File: config.mk
export PLATFORM = asap7
export DESIGN_NAME = iter_multiplier_flat
export DESIGN_NICKNAME = d
export VERILOG_FILES = /design/src/rtl/iter_multiplier_if.sv /design/src/rtl/iter_multiplier.sv /design/src/flat_wrapper.sv
export SDC_FILE = /design/constraint.sdc
export NUM_CORES = 1
export LEC_CHECK = 0
export ABC_CLOCK_PERIOD_IN_PS = 550
export BUFFER_PORTS_ARGS = -buffer_cell BUFx2_ASAP7_75t_R
export CAP_MARGIN = 20
export CORE_UTILIZATION = 56
export CORNER = TC
export DETAILED_ROUTE_END_ITERATION = 8
export PLACE_DENSITY = 0.87
export RECOVER_POWER = 50
export SYNTH_ARGS = -nofsm -noshare
export SYNTH_HDL_FRONTEND = slang
export SYNTH_SLANG_ARGS = --single-unit
File: constraint.sdc
# times in ps, capacitances in fF
create_clock -name clk -period 550 [get_ports clk]
set_input_delay 82.5 -clock clk [delete_from_list [all_inputs] [get_ports clk]]
set_output_delay 82.5 -clock clk [all_outputs]
set_load 2 [all_outputs]
File: src/rtl/iter_multiplier_if.sv
// Operand/result handshake bundle for iter_multiplier.
//   master : producer/consumer side (drives operands and out_ready)
//   slave  : multiplier side (drives in_ready, out_valid and the product)
// Signals:
//   in_valid/in_ready   operand handshake
//   x, y                multiplicand / multiplier, WIDTH bits
//   is_signed           1 = two's-complement operands, 0 = unsigned
//   out_valid/out_ready result handshake
//   p                   product, 2*WIDTH bits
interface iter_multiplier_if #(
  parameter int WIDTH = 8
);
  logic                 in_valid;
  logic                 in_ready;
  logic [WIDTH-1:0]     x;
  logic [WIDTH-1:0]     y;
  logic                 is_signed;
  logic                 out_valid;
  logic                 out_ready;
  logic [2*WIDTH-1:0]   p;

  modport master (
    output in_valid, x, y, is_signed, out_ready,
    input  in_ready, out_valid, p
  );

  modport slave (
    input  in_valid, x, y, is_signed, out_ready,
    output in_ready, out_valid, p
  );
endinterface

File: src/rtl/iter_multiplier.sv
// Iterative shift-add multiplier with valid/ready handshakes.
// Retires STEP_BITS multiplier bits per RUN cycle, so a product takes
// N = WIDTH/STEP_BITS RUN cycles. Supports unsigned and two's-complement
// operands chosen per transaction.
// Ports:
//   clk    rising-edge clock
//   rst_n  asynchronous active-low reset
//   bus    iter_multiplier_if slave (operands in, product out)
//   busy   high while iterating (RUN)
module iter_multiplier #(
  parameter int WIDTH     = 8,
  parameter int STEP_BITS = 1
) (
  input  logic               clk,
  input  logic               rst_n,
  iter_multiplier_if.slave   bus,
  output logic               busy
);

  localparam int N     = WIDTH / STEP_BITS;
  localparam int PW    = 2 * WIDTH;
  localparam int CNT_W = (N > 1) ? $clog2(N) : 1;

  generate
    if (WIDTH < 2 || STEP_BITS < 1 || (WIDTH % STEP_BITS) != 0) begin : g_bad_params
      $error("iter_multiplier: WIDTH must be >= 2 and a multiple of STEP_BITS");
    end
  endgenerate

  typedef enum logic [1:0] {IDLE, RUN, DONE} state_t;

  state_t                  state;
  state_t                  state_nx;
  logic                    accept;
  logic                    last;
  logic                    top_neg;
  logic signed [PW-1:0]    mcand;
  logic signed [PW-1:0]    acc;
  logic signed [PW-1:0]    sum;
  logic signed [PW-1:0]    p_r;
  logic [WIDTH-1:0]        mplier;
  logic                    sgn;
  logic [CNT_W-1:0]        cnt;

  function automatic logic signed [PW-1:0] sign_ext(input logic [WIDTH-1:0] v,
                                                    input logic             s);
    logic signed [PW-1:0] r;
    r = {{WIDTH{s & v[WIDTH-1]}}, v};
    return r;
  endfunction

  // Sum of the (already position-shifted) multiplicand for each set bit of
  // the slice. In signed mode the multiplier's MSB carries weight -2^(W-1)
  // rather than +2^(W-1); the correction is subtracting x_ext*2^W, which on
  // the last slice is exactly mc shifted by one more slice width.
  function automatic logic signed [PW-1:0] partial_product(
    input logic signed [PW-1:0] mc,
    input logic [STEP_BITS-1:0] sl,
    input logic                 neg
  );
    logic signed [PW-1:0] r;
    r = '0;
    for (int i = 0; i < STEP_BITS; i++) begin
      if (sl[i]) r = r + (mc <<< i);
    end
    if (neg) r = r - (mc <<< STEP_BITS);
    return r;
  endfunction

  assign accept  = bus.in_valid && bus.in_ready;
  assign last    = (cnt == '0);
  assign top_neg = last && sgn && mplier[STEP_BITS-1];
  assign sum     = acc + partial_product(mcand, mplier[STEP_BITS-1:0], top_neg);
  assign bus.p   = p_r;

  always_ff @(posedge clk or negedge rst_n) begin
    if (!rst_n) state <= IDLE;
    else        state <= state_nx;
  end

  always_comb begin
    state_nx      = state;
    bus.in_ready  = 1'b0;
    bus.out_valid = 1'b0;
    busy          = 1'b0;
    case (state)
      IDLE: begin
        bus.in_ready = 1'b1;
        if (bus.in_valid) state_nx = RUN;
      end
      RUN: begin
        busy = 1'b1;
        if (last) state_nx = DONE;
      end
      DONE: begin
        bus.out_valid = 1'b1;
        // Back-to-back: a new operand set is taken on the same edge the
        // consumer takes the result.
        bus.in_ready  = bus.out_ready;
        if (bus.out_ready) state_nx = bus.in_valid ? RUN : IDLE;
      end
      default: state_nx = IDLE;
    endcase
  end

  // Accept stage: latch operands; RUN stage: one slice per edge, multiplicand
  // moves left and multiplier moves right so the low slice is always next.
  always_ff @(posedge clk or negedge rst_n) begin
    if (!rst_n) begin
      mcand  <= '0;
      mplier <= '0;
      sgn    <= 1'b0;
      acc    <= '0;
      cnt    <= '0;
      p_r    <= '0;
    end else if (accept) begin
      mcand  <= sign_ext(bus.x, bus.is_signed);
      mplier <= bus.y;
      sgn    <= bus.is_signed;
      acc    <= '0;
      cnt    <= CNT_W'(N - 1);
    end else if (state == RUN) begin
      mcand  <= mcand <<< STEP_BITS;
      mplier <= mplier >> STEP_BITS;
      cnt    <= cnt - 1'b1;
      acc    <= sum;
      if (last) p_r <= sum;
    end
  end

endmodule

File: src/flat_wrapper.sv
// flat-port wrapper written by rule: the top's interface ports become plain ports
module iter_multiplier_flat 
#(
  parameter int WIDTH     = 8,
  parameter int STEP_BITS = 1
)
  (clk, rst_n, busy, bus_in_valid, bus_x, bus_y, bus_is_signed, bus_out_ready, bus_in_ready, bus_out_valid, bus_p);
  iter_multiplier_if #(.WIDTH(WIDTH)) bus_i ();
  input  logic clk;
  input  logic rst_n;
  output logic busy;
  input wire logic [$bits(bus_i.in_valid)-1:0] bus_in_valid;
  input wire logic [$bits(bus_i.x)-1:0] bus_x;
  input wire logic [$bits(bus_i.y)-1:0] bus_y;
  input wire logic [$bits(bus_i.is_signed)-1:0] bus_is_signed;
  input wire logic [$bits(bus_i.out_ready)-1:0] bus_out_ready;
  output wire logic [$bits(bus_i.in_ready)-1:0] bus_in_ready;
  output wire logic [$bits(bus_i.out_valid)-1:0] bus_out_valid;
  output wire logic [$bits(bus_i.p)-1:0] bus_p;
  assign bus_i.in_valid = bus_in_valid;
  assign bus_i.x = bus_x;
  assign bus_i.y = bus_y;
  assign bus_i.is_signed = bus_is_signed;
  assign bus_i.out_ready = bus_out_ready;
  assign bus_in_ready = bus_i.in_ready;
  assign bus_out_valid = bus_i.out_valid;
  assign bus_p = bus_i.p;
  iter_multiplier #(.WIDTH(WIDTH), .STEP_BITS(STEP_BITS)) u_core (.clk(clk), .rst_n(rst_n), .bus(bus_i), .busy(busy));
endmodule
======== After elaboration in Yosys (flattened, before gate mapping) ========
Cells that the tools add are included.
storage, ports and cells
  register bits after elaboration ......... 62
  input port bits ......................... 21
  word-level logic and storage cells ...... 43
operators by class
  $add $sub $neg .......................... 3
  eq/ne operators ......................... 5
  multiplexer cells ....................... 18
  bitwise operators ....................... 2
  reduce and logical (&&, ||, !) cells .... 8
operators with widths
  cell                                                                   count
  16-bit 2-to-1 mux                                                      6
  16-bit adder                                                           1
  8-bit 2-to-1 mux                                                       2
  16-bit subtractor                                                      1
  2-bit 2-to-1 mux                                                       3
  3-bit 2-to-1 mux                                                       2
  2-bit case mux with 3 select lines                                     1
  3-bit AND reduction                                                    2
  2-bit != test, second input constant                                   2
  1-bit logical AND                                                      3
  3-bit zero test                                                        1
  1-bit 2-to-1 mux                                                       3
  3-bit by 1-bit subtractor with 3-bit output, second input constant     1
  2-bit by 1-bit equality test with 1-bit output, second input constant  1
  2-bit equality test, second input constant                             1
  2-bit zero test                                                        1
  2-bit by 1-bit != test with 1-bit output, second input constant        1
  1-bit case mux with 2 select lines                                     1
  2-bit nonzero test                                                     1
  1-bit bitwise AND                                                      1
  1-bit NOT                                                              1

======== Logic depth before layout (Yosys ltp) ========
Gate-level depths: netlist of run 1.
  depth in word-level cells ............... 7
  gate-level depth with buffers ........... 16

======== Least setup slack after synthesis of run 1 ========
Ideal clock, no wire load.
  kind .................................... reg-to-reg
  start ................................... register u_core.mplier[0]
  end ..................................... register u_core.p_r[13], in the netlist u_core.bus.p[13]
  library setup time ...................... 8.4 ps
  arrival time ............................ 548.3 ps
  required time ........................... 541.6 ps
  slack ................................... -6.7 ps
  stages on the path, launching flop included .. 17
  clock period less this slack ............ 556.7 ps
  cell sequence ........................... DFFASRHQNx1 -> BUFx6f -> BUFx3 -> NOR2x1 -> NOR2x1 -> FAx1 -> OR2x2 -> AOI21x1 -> OR4x1 -> AO21x2 -> AND2x2 -> XNOR2x1 -> XNOR2x1 -> OR4x1 -> OA211x2 -> XNOR2x1 -> OA21x2
on the way
  longest elaborated chain between the ends .. 4
ends and longest elaborated chain
  what                    RTL line                source
  from (decl)             iter_multiplier.sv:41   logic [WIDTH-1:0] mplier;
  from (signal assigned)  iter_multiplier.sv:118  mplier <= bus.y;
  from (signal assigned)  iter_multiplier.sv:124  mplier <= mplier >> STEP_BITS;
  16-bit 2-to-1 mux       iter_multiplier.sv:64   if (sl[i]) r = r + (mc <<< i);
  16-bit subtractor       iter_multiplier.sv:66   if (neg) r = r - (mc <<< STEP_BITS);
  16-bit 2-to-1 mux (*)   iter_multiplier.sv:66
  16-bit adder (*)        iter_multiplier.sv:73   assign sum = acc + partial_product(mcand, mplier[STEP_BITS-1:0], top_neg);
  to (signal assigned)    iter_multiplier.sv:127  if (last) p_r <= sum;
  to (decl)               iter_multiplier.sv:40   logic signed [PW-1:0] p_r;
Every way passes the cells marked *; elsewhere a longest branch is shown, timed or not.
A chain may end at the register's enable or synchronous reset.

======== Worst setup path in the final report of run 1 ========
  start ................................... register u_core.mcand[1]
  end ..................................... register u_core.p_r[13], in the netlist u_core.bus.p[13]
on the way
  longest elaborated chain between the ends .. 4
ends and longest elaborated chain
  what                    RTL line                source
  from (decl)             iter_multiplier.sv:37   logic signed [PW-1:0] mcand;
  from (signal assigned)  iter_multiplier.sv:117  mcand <= sign_ext(bus.x, bus.is_signed);
  from (signal assigned)  iter_multiplier.sv:123  mcand <= mcand <<< STEP_BITS;
  16-bit 2-to-1 mux       iter_multiplier.sv:64
  16-bit subtractor       iter_multiplier.sv:66
  16-bit 2-to-1 mux (*)   iter_multiplier.sv:66
  16-bit adder (*)        iter_multiplier.sv:73
Marks and branches as above.

==> qor.yml, run 1 <==
die_height_um: 13.6
ys_top_cells_by_count: "DFFASRHQNx1 (62), INVx1 (58), AO21x1 (46)"
insertion_delay_ps: 65
netlist.area_leader.share_pct: 31.0
max_freq_ghz: 1.86
route.detailed.drc: 0
die_area_um2: 186
cts_buffer_depth: 2
die_w_um: 13.6
finalHoldViolCount: 0
ys_types: 42
dr_wl_m3_um: 679
finalSetupViolations: 0
hpwl_mm: 1.03
regArea_um2: 23.5
synth_top_area_cell: "DFFASRHQNx1"
synth-seq-area-share_pct: 31.0
design_area_um2: 83.1
overflow: 0
fill_cells: 651
setup_slack_ps: 13.3
route.detailed.wl_per_inst_um: 1.83
grt_pass1_wl_mm: 2.25
crit_type: "register to register"
firstDrtPassIters: 4
synth_area_um2: 75.8
drtIter0Drc: 108
clock_skew_ps: 4.63
antenna_left: 0
arrival_ps: 583
m2Wirelength_um: 489
outcome: "completed"
synthArstFlopShare_pct: 100
io_pins: 40
crit_path_end_kind: "register"
cts_hold_buf: 0
post_dp_cell_area_um2: 81.3
layout-drive-gt1-share_pct: 33.1
cts_tree: "built"
hold_path_class: "primary input to register"
cp_data_required_time_ps: 597
ys_seq_elements: 62
track_usage_pct: 9.37
routed-wl-m4_um: 141
fin_nets: 670
gp_congestion: 0.603
root_buffer: "BUFx4"
reg2reg_depth: 14
wirelength_mm: 1.35
synth_area_leaders: "DFFASRHQNx1 (31%), AO21x1 (5.3%), XNOR2x2 (4.9%)"
start_kind: "register"
irDropWorstVdd_v: 0.00364
rsz0062_at_grt: "false"
synthFlopType: "DFFASRHQNx1"
synth_cells: 565
preCtsSetupSlack_ps: 12.9
syn-mean-instance-area_um2: 0.134
cts_buffers: 9
min_path_cells: 2
power.density_nw_per_um2: 13700
clk_pin_slew_worst_paths_ps: 23
via_count: 5414
viasPerCell: 7.36
slew_violations: 0
timing.slew.headroom_pct: 4.84
multi_input_area_um2: 46.3
synth.yosys.warnings: 1
post-route-util_pct: 63.1
hold_ws_ps: 36.2
htree_levels: 3
max-cap-violations: 0
area_delta_synth_final_pct: 9.59
start_util_pct: 57.6
ctsResizeCount: 0
grt_pass1_vias: 4922
leakagePower_nw: 58.4
n_antenna_cell: 0
yosysMostFrequentCell: "DFFASRHQNx1"
postCtsSetupBuffers: 0
period_needed_ps: 537
tightest_slew_ps: 305
clock_sinks: 62
port_buffers: 39
core_um2: 132
critPathMaxFanout: 5
grt_max_degree: 63
tns_ps: 0
period_share_pct: 97.6
rows: 42
## layer usage
metal / vias up / share of wire, % / GRT usage, %
M7: - / 0 / 0
M6: 0 / 0 / 0
M5: 0 / 2.5 / 2.97
M4: 31 / 10 / 2.71
M3: 320 / 50 / 18.9
M2: 2991 / 36 / 21.2
M1: 2072 / - / -
## path summary, 6_finish.rpt
kind                                       start                to  slack [ps]
worst max-delay path             u_core.mcand[1]  u_core.bus.p[13]          13
worst min-delay path                    bus_y[7]  u_core.mplier[7]          36
worst max register to register   u_core.mcand[1]  u_core.bus.p[13]          13
worst min register to register  u_core.bus.p[14]  u_core.bus.p[14]          70
max in group asynchronous                  rst_n   u_core.mcand[7]         397
min in group asynchronous                  rst_n  u_core.bus.p[14]          74
## cells by family (layout without fill, tap and decap cells)
logic type	after synthesis	count (layout)	share of synthesized area (%)
other	1	62	0.0577
and+or+nand+nor	177	177	22.2
xor gates and xnor gates	38	38	8.19
adders and majority gates	5	5	1.06
AOI/OAI and AO/OA	184	184	29.5
DFF	62	62	31.0
buffers and inverters	98	124	7.94
## stage by stage
stage / power, W / cells
after floorplan: 0.000980 / 626
after global placement: 0.00102 / 720
after detailed placement: 0.00104 / 720
after CTS: 0.00114 / 736
after global routing: 0.00119 / 736
final: 0.00114 / 736
## power breakdown
part	internal (W)	leakage [nW]	total [W]	switching [W]
Sequential	0.000223	10.6	0.000312	0.0000884
Combinational	0.000362	45.7	0.000726	0.000364
Clock	0.0000510	2.20	0.000104	0.0000527
## sequential cells by signal, summed over array words and instances (netlist names)
| signal | count |
|---|---|
| u_core.mcand | 16 |
| u_core.sgn | 1 |
| u_core.cnt | 3 |
| u_core.bus.p | 16 |
| u_core.mplier | 8 |
| u_core.acc | 16 |
| u_core.state | 2 |
## critical path, cell delays in order (launching register included)
cell         delay, ps
DFFASRHQNx1         79
NOR2x2              22
NOR2x1              19
FAx1                48
OR2x2               43
AOI21x1             13
OR4x1               57
AO21x2              37
AND2x2              24
XNOR2x1             27
XNOR2x1             35
OR4x1               38
OA211x2             39
XNOR2x1             14
OA21x2              22
## final cells by class
| cell class | count | share of cell area [%] |
|---|---|---|
| tap | 84 | 2.95 |
| multi-input combinational | 404 | 55.7 |
| inverter | 58 | 3.05 |
| timing repair buffer | 50 | 4.56 |
| tie | 62 | 3.26 |
| clock buffer | 12 | 1.74 |
| clock inverter | 4 | 0.421 |
| sequential | 62 | 28.3 |
## layout by cell type (no fill, tap or decap), types with 8 or more instances in the layout
cell,instances
AND2x2,25
AND3x1,18
AO21x1,46
AO221x1,12
AO31x2,8
AO32x1,19
AOI211x1,9
AOI21x1,13
BUFx2,40
BUFx3,10
BUFx4,9
DFFASRHQNx1,62
INVx1,58
NAND2x1,30
NOR2x1,21
OA211x2,8
OA21x2,33
OAI21x1,17
OR2x2,23
OR3x1,25
OR4x1,8
TIEHIx1,62
XNOR2x1,8
XNOR2x2,23
Note: power is estimated with default switching activity, not from simulation.
==> run 2: changes to the inputs <==
--- a/config.mk
+++ b/config.mk
@@ -8,6 +8,7 @@
 export ABC_CLOCK_PERIOD_IN_PS = 550
 export BUFFER_PORTS_ARGS = -buffer_cell BUFx2_ASAP7_75t_R
 export CAP_MARGIN = 20
+export CORE_ASPECT_RATIO = 0.7
 export CORE_UTILIZATION = 56
 export CORNER = TC
 export DETAILED_ROUTE_END_ITERATION = 8
==> run 2 against run 1 <==
Net effect:
- fmax up 1.7%
- via count grew 2.1%
- largest power group unchanged
- clock power shrank 7%
- register-to-register slack better by 9 ps
- power is 0.54% higher
- combinational power grew 2%
==> qor.yml, run 2 (synthesized netlist as in run 1, its figures left out) <==
outcome: "completed"
overflow: 0
layout-drive-gt1-share_pct: 33.5
fin_nets: 674
insertion_delay_ps: 65
route.detailed.wl_per_inst_um: 2.01
critPathMaxFanout: 4
critical-path-slowest-cell: "DFFASRHQNx1"
cp_data_required_time_ps: 598
crit_path_end: "u_core.bus.p[13]"
power.density_nw_per_um2: 13800
irDropWorstVdd_v: 0.00450
core_um2: 131
crit_type: "register to register"
hpwl_mm: 1.10
grt_pass1_wl_mm: 2.38
crit_family: "simple AND/OR/NAND/NOR gates"
start_util_pct: 57.8
tightest_slew_ps: 315
hold_path_class: "primary input to register"
via_count: 5526
port_buffers: 39
cts_buffers: 9
firstDrtPassIters: 6
period_share_pct: 96.0
slowest_delay_ps: 79
slew_violations: 0
cts_tree: "built"
fin_cells: 726
critPathBufInv: 1
start_kind: "register"
place_inst: 708
gr-usage-m3_pct: 19.8
busiest_layer: "M2"
max-cap-violations: 0
post-route-util_pct: 63.5
area_delta_synth_final_pct: 9.82
gp_congestion: 0.616
timing.rr.start: "u_core.mcand[1]"
finalSetupViolations: 0
wirelength_mm: 1.46
root_buffer: "BUFx4"
clk_pin_slew_worst_paths_ps: 26
leakagePower_nw: 58.7
cp_cell_sequence: "NOR2x2 > NOR2x1 > FAx1 > BUFx3 > XNOR2x1 > OR5x1 > NAND3x1 > AND2x2 > AO31x2 > OA211x2 > AND3x1 > NOR3x1 > OA211x2 > XNOR2x1 > OA21x2"
clock_skew_ps: 4.50
crit_path_end_kind: "register"
io_pins: 40
route.detailed.drc: 0
finalHoldViolCount: 0
die_area_um2: 187
rrSetupSlack_ps: 22
crit_path_start: "u_core.mcand[1]"
rows: 35
antenna_left: 0
layout_common_cells: "DFFASRHQNx1 (62), TIEHIx1 (62), INVx1 (58), AO21x1 (46), BUFx2 (40)"
postCtsSetupBuffers: 0
drtIter0Drc: 192
ctsResizeCount: 0
crit-reg2reg-capture: "u_core.bus.p[13]"
clock_sinks: 62
timing.slew.headroom_pct: 1.49
period_needed_ps: 528
max_freq_ghz: 1.89
cp.depth: 15
cts_hold_buf: 0
setup_slack_ps: 22.2
cts_buffer_depth: 2
die_w_um: 15.9
grt_pass1_vias: 5113
grt_max_degree: 63
grt_use_m2_pct: 22.8
die_height_um: 11.7
hold_ws_ps: 33.6
preCtsSetupSlack_ps: 8.75
n_antenna_cell: 0
reg2reg_depth: 15
rsz0062_at_grt: "false"
htree_levels: 3
m4_usage_pct: 2.76
track_usage_pct: 9.76
arrival_ps: 576
viasPerCell: 7.61
[run 2: metrics by stage]
stage	setup TNS (ps)	power (W)	cell area, um2
2_1_floorplan	-9.04	0.000980	78.7
3_3_place_gp	0	0.00103	81.1
3_5_place_dp	0	0.00105	81.1
4_1_cts	0	0.00114	83.1
5_1_grt	0	0.00119	83.3
6_report	0	0.00115	83.3
[run 2: area by class of cell]
type / instances / area [um2]
Clock buffer: 9 / 0.919
Clock inverter: 7 / 1.11
Fill cell: 682 / 47.9
Inverter: 58 / 2.54
Multi-Input combinational cell: 404 / 46.3
Sequential cell: 62 / 23.5
Tap cell: 70 / 2.04
Tie cell: 62 / 2.71
Timing Repair Buffer: 54 / 4.14
[run 2: layer usage]
metal | routed length, um | share of wire, %
M2 | 537 | 37
M3 | 725 | 50
M4 | 163 | 11
M5 | 30 | 2.1
M6 | 0 | 0
M7 | 0 | 0
[run 2: worst min-delay path by stage]
stage / startpoint / end / slack (ps) / cells past startpoint
after floorplan: rst_n / u_core.acc[0] / 61 / 0
after global placement: u_core.mplier[2] / u_core.mplier[2] / 70 / 2
after detailed placement: u_core.mplier[3] / u_core.mplier[3] / 71 / 2
after CTS: bus_y[7] / u_core.mplier[7] / 33 / 2
after global routing: bus_x[0] / u_core.mcand[0] / 29 / 2
final: bus_y[7] / u_core.mplier[7] / 34 / 2
[run 2: worst register-to-register path: stages, from the launching register on]
cell and delay (ps):
DFFASRHQNx1 79, NOR2x2 23, NOR2x1 18, FAx1 29
BUFx3 31, XNOR2x1 20, OR5x1 59, NAND3x1 29
AND2x2 29, AO31x2 25, OA211x2 34, AND3x1 34
NOR3x1 21, OA211x2 44, XNOR2x1 15, OA21x2 22
[run 2: power by group]
part | switching [W] | internal (W)
Sequential | 0.0000902 | 0.000223
Clock | 0.0000600 | 0.0000369
Combinational | 0.000371 | 0.000367
Total | 0.000521 | 0.000626
